**config.mk**
```make
export PLATFORM = asap7
export DESIGN_NAME = risc_16bit_controller
export DESIGN_NICKNAME = d
export VERILOG_FILES = /design/src/rtl/risc_16bit_controller.sv
export SDC_FILE = /design/constraint.sdc
export NUM_CORES = 1
export LEC_CHECK = 0
export BUFFER_PORTS_ARGS = -buffer_cell BUFx2_ASAP7_75t_R
export CAP_MARGIN = 20
export CORE_MARGIN = 1.2
export CORE_UTILIZATION = 48
export CORNER = TC
export DETAILED_ROUTE_END_ITERATION = 12
export PLACE_DENSITY = 0.81
export SYNTH_ARGS = -nofsm -noshare
export SYNTH_HDL_FRONTEND = slang
export SYNTH_SLANG_ARGS = --single-unit
```
**constraint.sdc**
```tcl
# times in ps, capacitances in fF
create_clock -name clk -period 390 [get_ports clk]
set_input_delay 58.5 -clock clk [delete_from_list [all_inputs] [get_ports clk]]
set_output_delay 58.5 -clock clk [all_outputs]
set_load 5 [all_outputs]
```
**src/rtl/risc_16bit_controller.sv**
```systemverilog
// rtl/risc_16bit_controller.sv - multi-cycle control unit for a 16-bit RISC datapath
//
// Purpose: fetches instructions, decodes them and sequences the register
// file, ALU and data memory through the execute states. PC and IR are the only
// data registers. Every other output is decoded from the current state and IR.
//
// Ports:
//   clk, rst_n           rising-edge clock, synchronous active-low reset
//   I_addr, I_rd         instruction fetch address and strobe
//   I_data               instruction word, valid the cycle after I_rd
//   D_addr, D_rd, D_wr   data memory address and read/write strobes
//   RF_W_data            immediate for the register-file write mux
//   RF_s1, RF_s0         write-mux select (00 ALU, 01 D_data, 10 immediate)
//   RF_W_addr, W_wr      register-file write port
//   RF_Rp_addr, Rp_rd    register-file read port P
//   RF_Rq_addr, Rq_rd    register-file read port Q
//   alu_s                ALU function select
//   RF_Rp_zero           read port P data equals zero
//   halted               high while in HALT
module risc_16bit_controller #(
    parameter int W    = 16,
    parameter int PC_W = 8
) (
    input  logic            clk,
    input  logic            rst_n,
    output logic [PC_W-1:0] I_addr,
    output logic            I_rd,
    input  logic [W-1:0]    I_data,
    output logic [PC_W-1:0] D_addr,
    output logic            D_rd,
    output logic            D_wr,
    output logic [W-9:0]    RF_W_data,
    output logic            RF_s1,
    output logic            RF_s0,
    output logic [3:0]      RF_W_addr,
    output logic            W_wr,
    output logic [3:0]      RF_Rp_addr,
    output logic            Rp_rd,
    output logic [3:0]      RF_Rq_addr,
    output logic            Rq_rd,
    output logic [2:0]      alu_s,
    input  logic            RF_Rp_zero,
    output logic            halted
);

    typedef enum logic [3:0] {
        S_INIT, S_FETCH, S_DECODE, S_LD1, S_LD2, S_ST1, S_ST2,
        S_ALU1, S_ALU2, S_LI, S_JZ1, S_JZ2, S_HALT
    } state_t;

    state_t          state_q, state_d;
    logic [PC_W-1:0] pc_q, pc_d;
    logic [W-1:0]    ir_q, ir_d;

    logic [3:0]      op, ra, rb, rc;
    logic [PC_W-1:0] imm_addr;
    logic [PC_W-1:0] imm_sext;

    assign op       = ir_q[15:12];
    assign ra       = ir_q[11:8];
    assign rb       = ir_q[7:4];
    assign rc       = ir_q[3:0];
    assign imm_addr = PC_W'(ir_q[7:0]);
    // Jump offset is a signed byte; the cast to PC_W sign-extends it.
    assign imm_sext = PC_W'($signed(ir_q[7:0]));

    function automatic logic [2:0] alu_sel(input logic [3:0] o);
        case (o)
            4'b0100: alu_sel = 3'b001;
            4'b0110: alu_sel = 3'b010;
            4'b0111: alu_sel = 3'b011;
            4'b1000: alu_sel = 3'b100;
            4'b1001: alu_sel = 3'b101;
            4'b1010: alu_sel = 3'b110;
            4'b1011: alu_sel = 3'b111;
            default: alu_sel = 3'b000;
        endcase
    endfunction

    always_ff @(posedge clk) begin
        if (!rst_n) begin
            state_q <= S_INIT;
            pc_q    <= '0;
            ir_q    <= '0;
        end else begin
            state_q <= state_d;
            pc_q    <= pc_d;
            ir_q    <= ir_d;
        end
    end

    always_comb begin
        state_d    = state_q;
        pc_d       = pc_q;
        ir_d       = ir_q;
        I_addr     = '0;
        I_rd       = 1'b0;
        D_addr     = '0;
        D_rd       = 1'b0;
        D_wr       = 1'b0;
        RF_W_data  = '0;
        RF_s1      = 1'b0;
        RF_s0      = 1'b0;
        RF_W_addr  = '0;
        W_wr       = 1'b0;
        RF_Rp_addr = '0;
        Rp_rd      = 1'b0;
        RF_Rq_addr = '0;
        Rq_rd      = 1'b0;
        alu_s      = '0;
        halted     = 1'b0;
        case (state_q)
            S_INIT:  state_d = S_FETCH;
            S_FETCH: begin
                I_addr  = pc_q;
                I_rd    = 1'b1;
                state_d = S_DECODE;
            end
            S_DECODE: begin
                // IR is not loaded yet, so the branch decodes the incoming word.
                ir_d = I_data;
                pc_d = pc_q + PC_W'(1);
                case (I_data[15:12])
                    4'b0000: state_d = S_LD1;
                    4'b0001: state_d = S_ST1;
                    4'b0011: state_d = S_LI;
                    4'b0101: state_d = S_JZ1;
                    4'b0010, 4'b0100, 4'b0110, 4'b0111,
                    4'b1000, 4'b1001, 4'b1010, 4'b1011: state_d = S_ALU1;
                    4'b1111: state_d = S_HALT;
                    default: state_d = S_FETCH;
                endcase
            end
            S_LD1: begin
                D_addr  = imm_addr;
                D_rd    = 1'b1;
                state_d = S_LD2;
            end
            S_LD2: begin
                RF_s0     = 1'b1;
                RF_W_addr = ra;
                W_wr      = 1'b1;
                state_d   = S_FETCH;
            end
            S_ST1: begin
                RF_Rp_addr = ra;
                Rp_rd      = 1'b1;
                state_d    = S_ST2;
            end
            S_ST2: begin
                D_addr  = imm_addr;
                D_wr    = 1'b1;
                state_d = S_FETCH;
            end
            S_LI: begin
                RF_s1     = 1'b1;
                RF_W_data = (W-8)'(ir_q[7:0]);
                RF_W_addr = ra;
                W_wr      = 1'b1;
                state_d   = S_FETCH;
            end
            S_ALU1: begin
                RF_Rp_addr = rb;
                Rp_rd      = 1'b1;
                RF_Rq_addr = rc;
                Rq_rd      = 1'b1;
                state_d    = S_ALU2;
            end
            S_ALU2: begin
                alu_s     = alu_sel(op);
                RF_W_addr = ra;
                W_wr      = 1'b1;
                state_d   = S_FETCH;
            end
            S_JZ1: begin
                RF_Rp_addr = ra;
                Rp_rd      = 1'b1;
                state_d    = S_JZ2;
            end
            S_JZ2: begin
                // PC already points past the jump, so the offset is relative to that.
                if (RF_Rp_zero) begin
                    pc_d = pc_q + imm_sext;
                end
                state_d = S_FETCH;
            end
            S_HALT:  halted = 1'b1;
            default: state_d = S_INIT;
        endcase
    end

endmodule

```
Word-level counts from Yosys, hierarchy flattened
Memories as Yosys holds them, arrays and structs flattened. Cells that the tools add are included.

Equal/unequal tests: 20. Mux-type cells: 20. $add $sub $neg: 2. Reductions and logical operators: 8.

Operator list (count): == test 4 bit, second input constant (9); two-way mux 8 bit (4); one-hot mux 4 bit (8 select lines) (1); == test 4 x 3 -> 1 bit, second input constant (7); one-hot mux 3 bit (7 select lines) (1); one-hot mux 8 bit (2 select lines) (1); two-way mux 1 bit (9); adder 8 x 1 -> 8 bit, second input constant (1); adder 8 bit (1); == test 4 x 2 -> 1 bit, second input constant (2); two-way mux 4 bit (2); one-hot mux 4 bit (2 select lines) (1); OR reduction 3 bit (2); OR reduction 6 bit (1); == test 4 x 1 -> 1 bit, second input constant (1); zero test 4 bit (1); OR reduction 2 bit (2); two-way mux 3 bit (1); != test 2 bit, second input constant (1); AND reduction 2 bit (1); nonzero test 2 bit (1).

Flip-flop bits (word level): 28. Input port bits: 19. Logic and storage cells: 54. Memories: 1. Memory bits (read-only): 64.

Memories: (name not given) (depth 16, width 4, read ports 1, clocked after memory_dff 0, wr ports 0, line 123) `case (I_data[15:12])`.

Longest topological paths before layout
Gate-level depths: netlist (run 1).

Word-level depth: 3. Depth in mapped cells: 14.

Least setup slack after synthesis (run 1)
Ideal clock, no wire load.

Kind: reg-to-reg. From: register state_q[1]. To: register pc_q[6]. Path slack: -40.8 ps. Path buffers: 1. Stages on the path, launching flop included: 14. Data arrival time: 413.5 ps. Required time: 372.8 ps. Cells stage by stage: DFFHQNx1 -> BUFx6f -> OR4x1 -> OR2x2 -> FAx1 -> INVx1 -> OR2x2 -> MAJx2 -> OA21x2 -> AO221x1 -> AO221x1 -> OAI21x1 -> XNOR2x2 -> AND2x2.

Longest elaborated chain between the ends: 3.

Ends and longest elaborated chain: start: declaration (line 51) `state_t state_q, state_d;`; start signal: assignment (line 86) `state_q <= state_d;`; == test 4 bit or == test 4 x 2 -> 1 bit (tied branches) (line 112) `case (state_q)`; != test 2 bit (no line) or nonzero test 2 bit (tied branches); AND reduction 2 bit (no line); end signal: assignment (line 87) `pc_q <= pc_d;`; end: declaration (line 52) `logic [PC_W-1:0] pc_q, pc_d;`.

Several ways; a longest one is shown, not always the timed one. A chain may end at the register's enable or synchronous reset.

Worst setup path after layout (run 1)
From: register state_q[3]. To: register pc_q[6].

The elaborated chain is that of the path after synthesis.

==> results.txt, run 1 <==
Synthesis-to-layout area growth: 26.7%
Setup WS post-layout: -22.6 ps
Leak: 42.0 nW
Final hold slack: 27.1 ps
Comb power frac: 0.315
Post-synthesis adder-cell area fraction: 0.0189
Num CTS Buffers: 3
R2r setup slk: -23 ps
Slowest Stage Delay on Critical Path: 78 ps
Vias in the first global route: 2566
Final GP Congestion: 0.554
Status: complete, but fails checks
Post-synthesis cell type count: 31
Worst Hold Depth: 2
GRT Resource Usage Total: 0.0794
Vias per cell: 6.61
Sw power: 0.0000705 W
Router iterations before antenna repair: 4
Filler cells: 345
WL final: 732 um
Min-delay src: I_data[9]
Gr ovfl total: 0
# DRC: 0
Area share of and/or/nand/nor cells after synthesis: 0.336
Detailed-route via count: 2689
Ant. Diodes: 0
First-pass GRT wire length: 1.16 mm
Post-synthesis xor/xnor area fraction: 0.0659
Actual slew at the worst max-slew pin: 91.0 ps
Hold path endpoint: ir_q[9]$_SDFFE_PN0P_
Core area: 63.0 um^2
Largest net degree at the start of global routing: 30
Port buffer count: 66
Max_cap viols: 0
Die area: 111 um^2
Final setup viols: 1
Complex-gate fraction of the synthesized area: 0.241
WS Path Type: flop to flop
Syn nets: 289
Largest family of logic cells by synthesized area: simple AND/OR/NAND/NOR gates
Period minus WS final: 413 ps
Top cell type's share of synthesized area: 0.258
Peak supply drop: 1820 uV
Max Freq: 2420 MHz
Core Rows: 29
Worst r2r src: state_q[3]$_SDFFE_PN0N_
Drt initial violations: 39
Die height: 10.5 um
Post-DR wirelength/cell: 1.80 um
Mapped Area: 31.7 um^2
CP arrival: 457 ps
Ys flop type: DFFHQNx1
CTS Buffer Depth: 2
Setup crit end kind: flop
Root Buffer: BUFx2
Max Slew Vio Count: 0
Crit path buf inv count: 1
P_int: 0.000134 W
HP Class: input pin to flop
Stages on worst setup path: 12
Final Hold Fails: 0
Initial Util: 0.502
Failing checks: negative setup slack
Avg Inst Size Synth: 0.118 um^2
Ports: 67
Count leader, synth: NOR2x1
Setup TNS: -22.6 ps
Crit start category: flop
Reg clk slew, reported paths: 51 ps
Top cells by area, synth: DFFHQNx1, NOR2x1, OA211x2
CTS tree: done
Die W: 10.5 um
R2r endpoint: pc_q[6]$_SDFFE_PN0P_
Sequential share of the synthesized area: 0.258
Most frequent cells after synthesis: NOR2x1, DFFHQNx1, OA211x2, NAND2x1, BUFx2
PD cells: 5110 nW/um^2
Worst skew pair latency: 54 ps
YS warnings: 1
Synthesized instance count: 269
Crit-path cells: OR4x1 -> OR2x2 -> FAx1 -> INVx1 -> OR2x2 -> MAJx2 -> OA21x2 -> AO221x1 -> AO221x1 -> OAI21x1 -> XNOR2x2 -> AND2x2
R2r worst-path depth: 12
Fin crit share: 1.06
H-Tree Depth: 1
Nets@finish: 370
DP HPWL: 579 um
Layout Skew: 4.96 ps
Fraction of registers with async set/reset: 0
Highest-delay cell along the critical path: DFFHQNx1
Clock sinks: 28
Sequential power share: 0.504
Critical path's top delay family: simple AND/OR/NAND/NOR gates
Ratio of cells with drive above 1 in the final layout: 0.533
Clock Power Share: 0.180
RSZ-0062 raised after global routing: true
CP Data Required Time: 435 ps
Net Sw Frac: 0.344
Slew HR: 0.716
Flops & latches, synth: 28
Routed Antenna Nets: 0
Top cell type by total area after synthesis: DFFHQNx1
CP max FO: 6
-- power groups by stage --
stage	Combinational, W	Sequential, W	Clock [W]
global route	0.0000675	0.000104	0.0000392
floorplan	0.0000519	0.000104	0
CTS	0.0000642	0.000103	0.0000375
detailed placement	0.0000621	0.000107	0
finish	0.0000646	0.000103	0.0000369
global placement	0.0000615	0.000107	0
-- placed cells by master (no fill, tap or decap), types with 2 or more instances in the layout --
cell,count
BUFx2,69
NOR2x1,35
BUFx3,30
DFFHQNx1,28
OA211x2,23
NAND2x1,18
AND3x1,16
INVx1,16
OR2x2,15
AO21x1,15
AND2x2,12
XNOR2x2,9
OA21x2,7
OR3x1,5
XOR2x2,4
AOI21x1,4
OAI22x1,4
OR4x1,4
OR5x1,4
OAI21x1,4
AO221x1,4
NOR2x2,3
AND4x1,3
MAJx2,3
NAND2x2,2
-- routing by layer --
layer / routed length [um] / global-route usage
M5: 40 / 0.0288
M3: 382 / 0.173
M7: 0 / 0
M4: 67 / 0.0223
M6: 0 / 0
M2: 242 / 0.158
-- timing repair --
item                       4_1_cts  5_1_grt
setup endpoints to repair       25       11
pin swaps                        3        7
resized for setup                6        6
hold buffers                     0        0
setup buffers                    3        7
-- state kept, by name, indices dropped and copies added, names as in the netlist --
signal / flops
ir_q: 16
pc_q: 8
state_q: 4
-- worst register-to-register path, stage delays in order, from the launching register on --
cell and delay, ps:
DFFHQNx1 78, OR4x1 50, OR2x2 30, FAx1 21
INVx1 23, OR2x2 28, MAJx2 28, OA21x2 25
AO221x1 34, AO221x1 34, OAI21x1 10, XNOR2x2 23
AND2x2 19
-- layout make-up --
| type | count | area [um^2] | share of cell area |
|---|---|---|---|
| well taps | 58 | 1.69 | 0.0422 |
| clock buffers | 3 | 0.219 | 0.00545 |
| inverters | 18 | 0.860 | 0.0215 |
| clock inverters | 1 | 0.0729 | 0.00182 |
| flip-flops and latches | 28 | 8.16 | 0.204 |
| repair buffers | 97 | 7.70 | 0.192 |
| multi-input cells | 202 | 21.4 | 0.533 |
-- how the worst max path moves through the flow --
stage / start / to / slack (ps)
2_1_floorplan: state_q[2]$_SDFFE_PN0N_ / pc_q[6]$_SDFFE_PN0P_ / -36
3_3_place_gp: state_q[2]$_SDFFE_PN0N_ / pc_q[6]$_SDFFE_PN0P_ / -18
3_5_place_dp: state_q[2]$_SDFFE_PN0N_ / pc_q[6]$_SDFFE_PN0P_ / -24
4_1_cts: state_q[3]$_SDFFE_PN0N_ / pc_q[6]$_SDFFE_PN0P_ / -20
5_1_grt: state_q[3]$_SDFFE_PN0N_ / pc_q[6]$_SDFFE_PN0P_ / -33
6_report: state_q[3]$_SDFFE_PN0N_ / pc_q[6]$_SDFFE_PN0P_ / -23
-- kinds of logic after synthesis --
group / Yosys count
buffers and inverters: 39
XOR/XNOR: 13
flip-flops: 28
adder cells (fa/ha/maj): 4
AND/OR/NAND/NOR: 119
AO/OA/AOI/OAI: 66
-- per-stage QoR --
step | cell area [um^2] | utilization | setup WS, ps | total power [W] | std cells
after floorplan | 31.7 | - | -36.1 | 0.000156 | 269
after global placement | 38.3 | 0.608 | -17.8 | 0.000169 | 393
after detailed placement | 38.3 | 0.608 | -23.5 | 0.000169 | 393
after CTS | 39.2 | 0.622 | -19.5 | 0.000205 | 400
after global routing | 40.1 | 0.636 | -32.8 | 0.000211 | 407
final | 40.1 | 0.636 | -22.6 | 0.000205 | 407
Power figures use the tool's default switching activity.
==> inputs of run 2 (changes only) <==
Settings changed: PLACE_DENSITY 0.81 to 0.75.
Clock period 390 ps to 500 ps, I/O delays scaled along.
==> run 2 against run 1 <==
Compared with the run above:
- the run now ends clean
- die area did not move
- global-route usage grew 0.14 points
- clock power down 20%
- clock skew fell by 1.9 ps
- sequential share of layout area up 1.6 points
- first-iteration DRC count is 21% lower
- highest routed layer unchanged
==> results.txt, run 2 (same netlist as run 1, synthesis figures left out) <==
CP Data Required Time: 546 ps (+111 ps)
Crit start category: flop
Commonest non-fill, non-tap cell in the layout: BUFx2
WL final: 728 um (-0.55%)
Pre-CTS setup slack: 48.3 ps (+71.8 ps)
Max reg flops: 16 (unchanged)
Final Hold Fails: 0 (unchanged)
Max Slew Vio Count: 0 (unchanged)
Die area: 111 um^2 (unchanged)
HP Class: input pin to flop
Filler cells: 386 (+12%)
Ratio of cells with drive above 1 in the final layout: 0.469 (-0.0640)
Root Buffer: BUFx2
Slew HR: 0.649 (-0.0663)
DR WL M3: 368 um (-3.7%)
Setup TNS: 0 ps (+22.6 ps)
Max Freq: 2190 MHz (-9.6%)
Die W: 10.5 um (unchanged)
Peak supply drop: 1770 uV (-2.4%)
Num CTS Buffers: 3 (unchanged)
Fin crit share: 0.913 (-0.145)
GRT Resource Usage Total: 0.0808 (+0.00140)
Post-DR wirelength/cell: 1.92 um (+6.5%)
Nets@finish: 343 (-7.3%)
Vias per cell: 6.83 (+3.4%)
Ant. Diodes: 0 (unchanged)
Setup WS post-layout: 43.4 ps (+66.0 ps)
RSZ-0062 raised after global routing: false
Registers with the most flip-flops: ir_q x16, pc_q x8, state_q x4
CTS tree: done
Leak: 35.6 nW (-15%)
Detailed-route via count: 2595 (-3.5%)
WL M2: 253 um (+4.5%)
CP max FO: 8 (+2)
H-Tree Depth: 1 (unchanged)
Actual slew at the worst max-slew pin: 112 ps (+21.2 ps)
WS Path Type: flop to flop
Placed cells: 376 (-4.3%)
First-pass GRT wire length: 1.17 mm (+0.95%)
M4 WL: 65 um (-3.0%)
CTS Buffer Depth: 2 (unchanged)
Reg clk slew, reported paths: 55 ps (+4 ps)
Core Rows: 29 (unchanged)
Router iterations before antenna repair: 2 (-2)
Period minus WS final: 457 ps (+44.0 ps)
Hold-fix buffers, CTS: 0 (unchanged)
Largest register by flop count: ir_q
Drt initial violations: 31 (-21%)
Resized cells post-CTS: 0 (-6)
Post-DP Area: 36.8 um^2 (-3.9%)
Initial Util: 0.502 (unchanged)
Final GP Congestion: 0.547 (-1.2%)
Setup crit end kind: flop
Setup Fix Bufs, Post-CTS: 0 (-3)
Worst skew pair latency: 54 ps (about the same)
Vias in the first global route: 2473 (-3.6%)
Gr ovfl total: 0 (unchanged)
Synthesis-to-layout area growth: 17.2%
Final Non-Filler Cells: 380 (-6.6%)
Final instance area: 37.1 um^2 (-7.5%)
Status: complete, no violations
Clock sinks: 28 (unchanged)
Largest net degree at the start of global routing: 30 (unchanged)
Ports: 67 (unchanged)
DP HPWL: 569 um (-1.8%)
Max_cap viols: 0 (unchanged)
Routed Antenna Nets: 0 (unchanged)
Die height: 10.5 um (unchanged)
Core area: 63.0 um^2 (unchanged)
Commonest non-fill, non-tap cells in the layout: BUFx2, NOR2x1, DFFHQNx1
PD cells: 4160 nW/um^2 (-19%)
Pwr Total: 0.000154 W (-25%)
Port buffer count: 66 (unchanged)
Layout Skew: 3.07 ps (-1.90 ps)
CP arrival: 503 ps (+45 ps)
# DRC: 0 (unchanged)
Final setup viols: 0 (-1)
==> run 2: changes by cell type in the layout (fill, tap and decap cells not counted), moves of 2 or more <==
cell / delta
BUFx3: -26
NAND2x1: +2
NAND2x2: -2
NOR2x1: +3
NOR2x2: -3
==> run 2: layout make-up <==
class                   count  area (um^2)  share of cell area
clock buffers               3        0.219             0.00589
clock inverters             1       0.0729             0.00196
repair buffers             70         5.16               0.139
well taps                  58         1.69              0.0456
multi-input cells         202         21.0               0.565
flip-flops and latches     28         8.16               0.220
inverters                  18        0.831              0.0224
==> run 2: critical path: stages (launching register included) <==
cell	delay [ps]
DFFHQNx1	82
INVx1	39
AND3x1	49
AO21x1	35
FAx1	21
INVx1	24
OR2x2	25
MAJx2	24
OA21x2	23
AO221x1	33
AO221x1	31
OAI21x1	13
XNOR2x2	29
AND2x2	19
==> run 2: through the flow <==
step           utilization  hold WS (ps)
2_1_floorplan            -          76.2
3_3_place_gp         0.584          81.4
3_5_place_dp         0.584          82.0
4_1_cts              0.589          42.8
5_1_grt              0.589          39.8
6_report             0.589          41.7
==> run 2: report_power, final <==
group	switching (W)	leakage [nW]	internal [W]	total (W)
Sequential	0.00000999	6.21	0.0000739	0.0000839
Combinational	0.0000217	29.2	0.0000192	0.0000409
Clock	0.0000224	0.281	0.00000721	0.0000296
Total	0.0000541	35.6	0.000100	0.000154
==> run 2: metal layers <==
metal,part of all wire,global-route usage,up-vias
M7,0,0,-
M6,0,0,0
M5,0.056,0.0303,0
M4,0.089,0.0248,44
M3,0.51,0.167,168
M2,0.35,0.169,1354
M1,-,-,1029
==> run 2: worst paths after layout <==
| path | from | end | slack (ps) | depth (start not counted) |
|---|---|---|---|---|
| worst min-delay path | I_data[4] | ir_q[4]$_SDFFE_PN0P_ | 42 | 2 |
| worst min register to register | pc_q[4]$_SDFFE_PN0P_ | pc_q[4]$_SDFFE_PN0P_ | 81 | 2 |
| worst max register to register | state_q[0]$_SDFFE_PN0N_ | pc_q[6]$_SDFFE_PN0P_ | 43 | 13 |
| worst max-delay path | state_q[0]$_SDFFE_PN0N_ | pc_q[6]$_SDFFE_PN0P_ | 43 | 13 |
==> inputs of run 3 (changes only) <==
Settings changed: CORE_MARGIN 1.2 to 1.5, CORE_UTILIZATION 48 to 35, MAX_ROUTING_LAYER set to M5, PLACE_DENSITY 0.75 to not set.
==> run 3 against run 2 <==
Compared with the run above:
- clock skew increased by 2.8 ps
- register-to-register slack about the same
- clock power decreased by 5%
- maximum frequency hardly changed
- sequential cell count did not move
- count of clock-buffer cells in the layout is the same
- combinational power up 1%
- critical path depth did not move
- sequential share of layout area fell by 0.22 points
- total power down 0.81%
==> results.txt, run 3 (same netlist as run 1, synthesis figures left out) <==
Vias per cell: 6.46 (-5.4%)
Ratio of cells with drive above 1 in the final layout: 0.471 (+0.00164)
First-pass GRT wire length: 1.19 mm (+2.1%)
WS Path Type: flop to flop
Register area: 8.16 um^2 (unchanged)
Port buffer count: 66 (unchanged)
Clock sinks: 28 (unchanged)
M4 WL: 56 um (-14%)
Crit-path cells: NOR2x1 -> AND3x1 -> AO21x1 -> FAx1 -> INVx1 -> OR2x2 -> MAJx2 -> OA21x2 -> AO221x1 -> AO221x1 -> OAI21x1 -> XNOR2x2 -> AND2x2
Crit start category: flop
Die height: 12.5 um (+19%)
Max Freq: 2190 MHz (about the same)
DR WL M3: 345 um (-6.3%)
Final GP Congestion: 0.587 (+7.2%)
Root Buffer: BUFx2
DP HPWL: 619 um (+8.9%)
Post-DR wirelength/cell: 1.94 um (+1.5%)
Final Non-Filler Cells: 391 (+2.9%)
Largest register by flop count: ir_q
Max Slew Vio Count: 0 (unchanged)
Worst skew pair latency: 55 ps (about the same)
Max_cap viols: 0 (unchanged)
Setup TNS: 0 ps (unchanged)
Final Hold Fails: 0 (unchanged)
Most common cell on crit path: AO221x1
Highest-delay cell along the critical path: DFFHQNx1
Registers with the most flip-flops: ir_q x16, pc_q x8, state_q x4
Fin crit share: 0.913 (about the same)
Drt initial violations: 44 (+42%)
R2r setup slk: 43 ps (about the same)
Multi-input logic area: 21.0 um^2 (unchanged)
Actual slew at the worst max-slew pin: 116 ps (+3.35 ps)
Leak: 35.8 nW (+0.32%)
Core Rows: 34 (+17%)
Synthesis-to-layout area growth: 18.4%
Ant. Diodes: 0 (unchanged)
Layout Skew: 5.89 ps (+2.82 ps)
CTS tree: done
Commonest non-fill, non-tap cells in the layout: BUFx2, NOR2x1, DFFHQNx1
Die W: 12.5 um (+19%)
Period minus WS final: 457 ps (+0.0525 ps)
GRT Resource Usage Total: 0.0782 (-0.00268)
WL M2: 304 um (+20%)
Status: complete, no violations
CTS Buffer Depth: 2 (unchanged)
Filler cells: 492 (+27%)
Detailed-route via count: 2527 (-2.6%)
# DRC: 0 (unchanged)
Largest net degree at the start of global routing: 30 (unchanged)
CP arrival: 501 ps (-2 ps)
Ports: 67 (unchanged)
WL final: 760 um (+4.4%)
Core area: 86.8 um^2 (+38%)
Hold-fix buffers, CTS: 0 (unchanged)
Num CTS Buffers: 3 (unchanged)
Initial Util: 0.365 (-0.138)
Slew HR: 0.639 (-0.0105)
Slowest Stage Delay on Critical Path: 93 ps (+11 ps)
Placed cells: 387 (+2.9%)
Router iterations before antenna repair: 4 (+2)
CP max FO: 11 (+3)
Peak supply drop: 1060 uV (-40%)
Die area: 156 um^2 (+41%)
Reg clk slew, reported paths: 51 ps (-4 ps)
Setup Fix Bufs, Post-CTS: 0 (unchanged)
Final setup viols: 0 (unchanged)
RSZ-0062 raised after global routing: false
Nets@finish: 344 (+0.29%)
Gr ovfl total: 0 (unchanged)
Vias in the first global route: 2449 (-0.97%)
Routed Antenna Nets: 0 (unchanged)
H-Tree Depth: 1 (unchanged)
Max reg flops: 16 (unchanged)
HP Class: input pin to flop
CP Data Required Time: 544 ps (-2 ps)
PD cells: 4090 nW/um^2 (-1.8%)
Resized cells post-CTS: 0 (unchanged)
Setup crit end kind: flop
Commonest non-fill, non-tap cell in the layout: BUFx2
## run 3: cell count changes in the layout (fill, tap and decap cells not counted)
cell,change
BUFx3,+1
## run 3: final cells by class
class,count,area share
repair buffers,71,0.140
flip-flops and latches,28,0.218
clock inverters,1,0.00194
clock buffers,3,0.00583
well taps,68,0.0529
multi-input cells,202,0.559
inverters,18,0.0222
## run 3: per-stage QoR
step,hold slack [ps],power (W),util,instance area (um^2),setup WS (ps)
after floorplan,76.2,0.000122,-,31.7,69.2
after global placement,81.7,0.000128,0.429,37.2,58.3
after detailed placement,82.0,0.000128,0.429,37.2,53.5
after CTS,42.2,0.000155,0.432,37.5,48.3
after global routing,39.7,0.000159,0.432,37.5,27.4
final,43.6,0.000153,0.432,37.5,43.4
## run 3: worst paths after layout
kind,start,end,cells after the start
max reg2reg,state_q[1]$_SDFFE_PN0N_,pc_q[6]$_SDFFE_PN0P_,13
min,I_data[8],ir_q[8]$_SDFFE_PN0P_,2
min reg2reg,pc_q[4]$_SDFFE_PN0P_,pc_q[4]$_SDFFE_PN0P_,2
max,state_q[1]$_SDFFE_PN0N_,pc_q[6]$_SDFFE_PN0P_,13
## run 3: per-layer routing
layer / global-route usage / share of wire / vias to the layer above
M6: - / 0 / 0
M1: - / - / 1032
M2: 0.130 / 0.40 / 1315
M3: 0.116 / 0.45 / 131
M5: 0.0261 / 0.071 / 0
M4: 0.0215 / 0.074 / 49
M7: - / 0 / -
## run 3: power breakdown
| part | total, W | switching (W) | internal (W) |
|---|---|---|---|
| sequential | 0.0000837 | 0.00000974 | 0.0000739 |
| combinational | 0.0000413 | 0.0000218 | 0.0000195 |
| clock | 0.0000282 | 0.0000210 | 0.00000716 |
| total | 0.000153 | 0.0000526 | 0.000101 |
## run 3: worst max-delay path, delay by kind of cell, from the launching register on
kind | cells | cell delay [ps]
adders and majority gates | 2 | 54
buffers and inverters | 1 | 25
AOI/OAI and AO/OA | 5 | 143
and+or+nand+nor | 4 | 105
DFF | 1 | 93
xor gates and xnor gates | 1 | 24
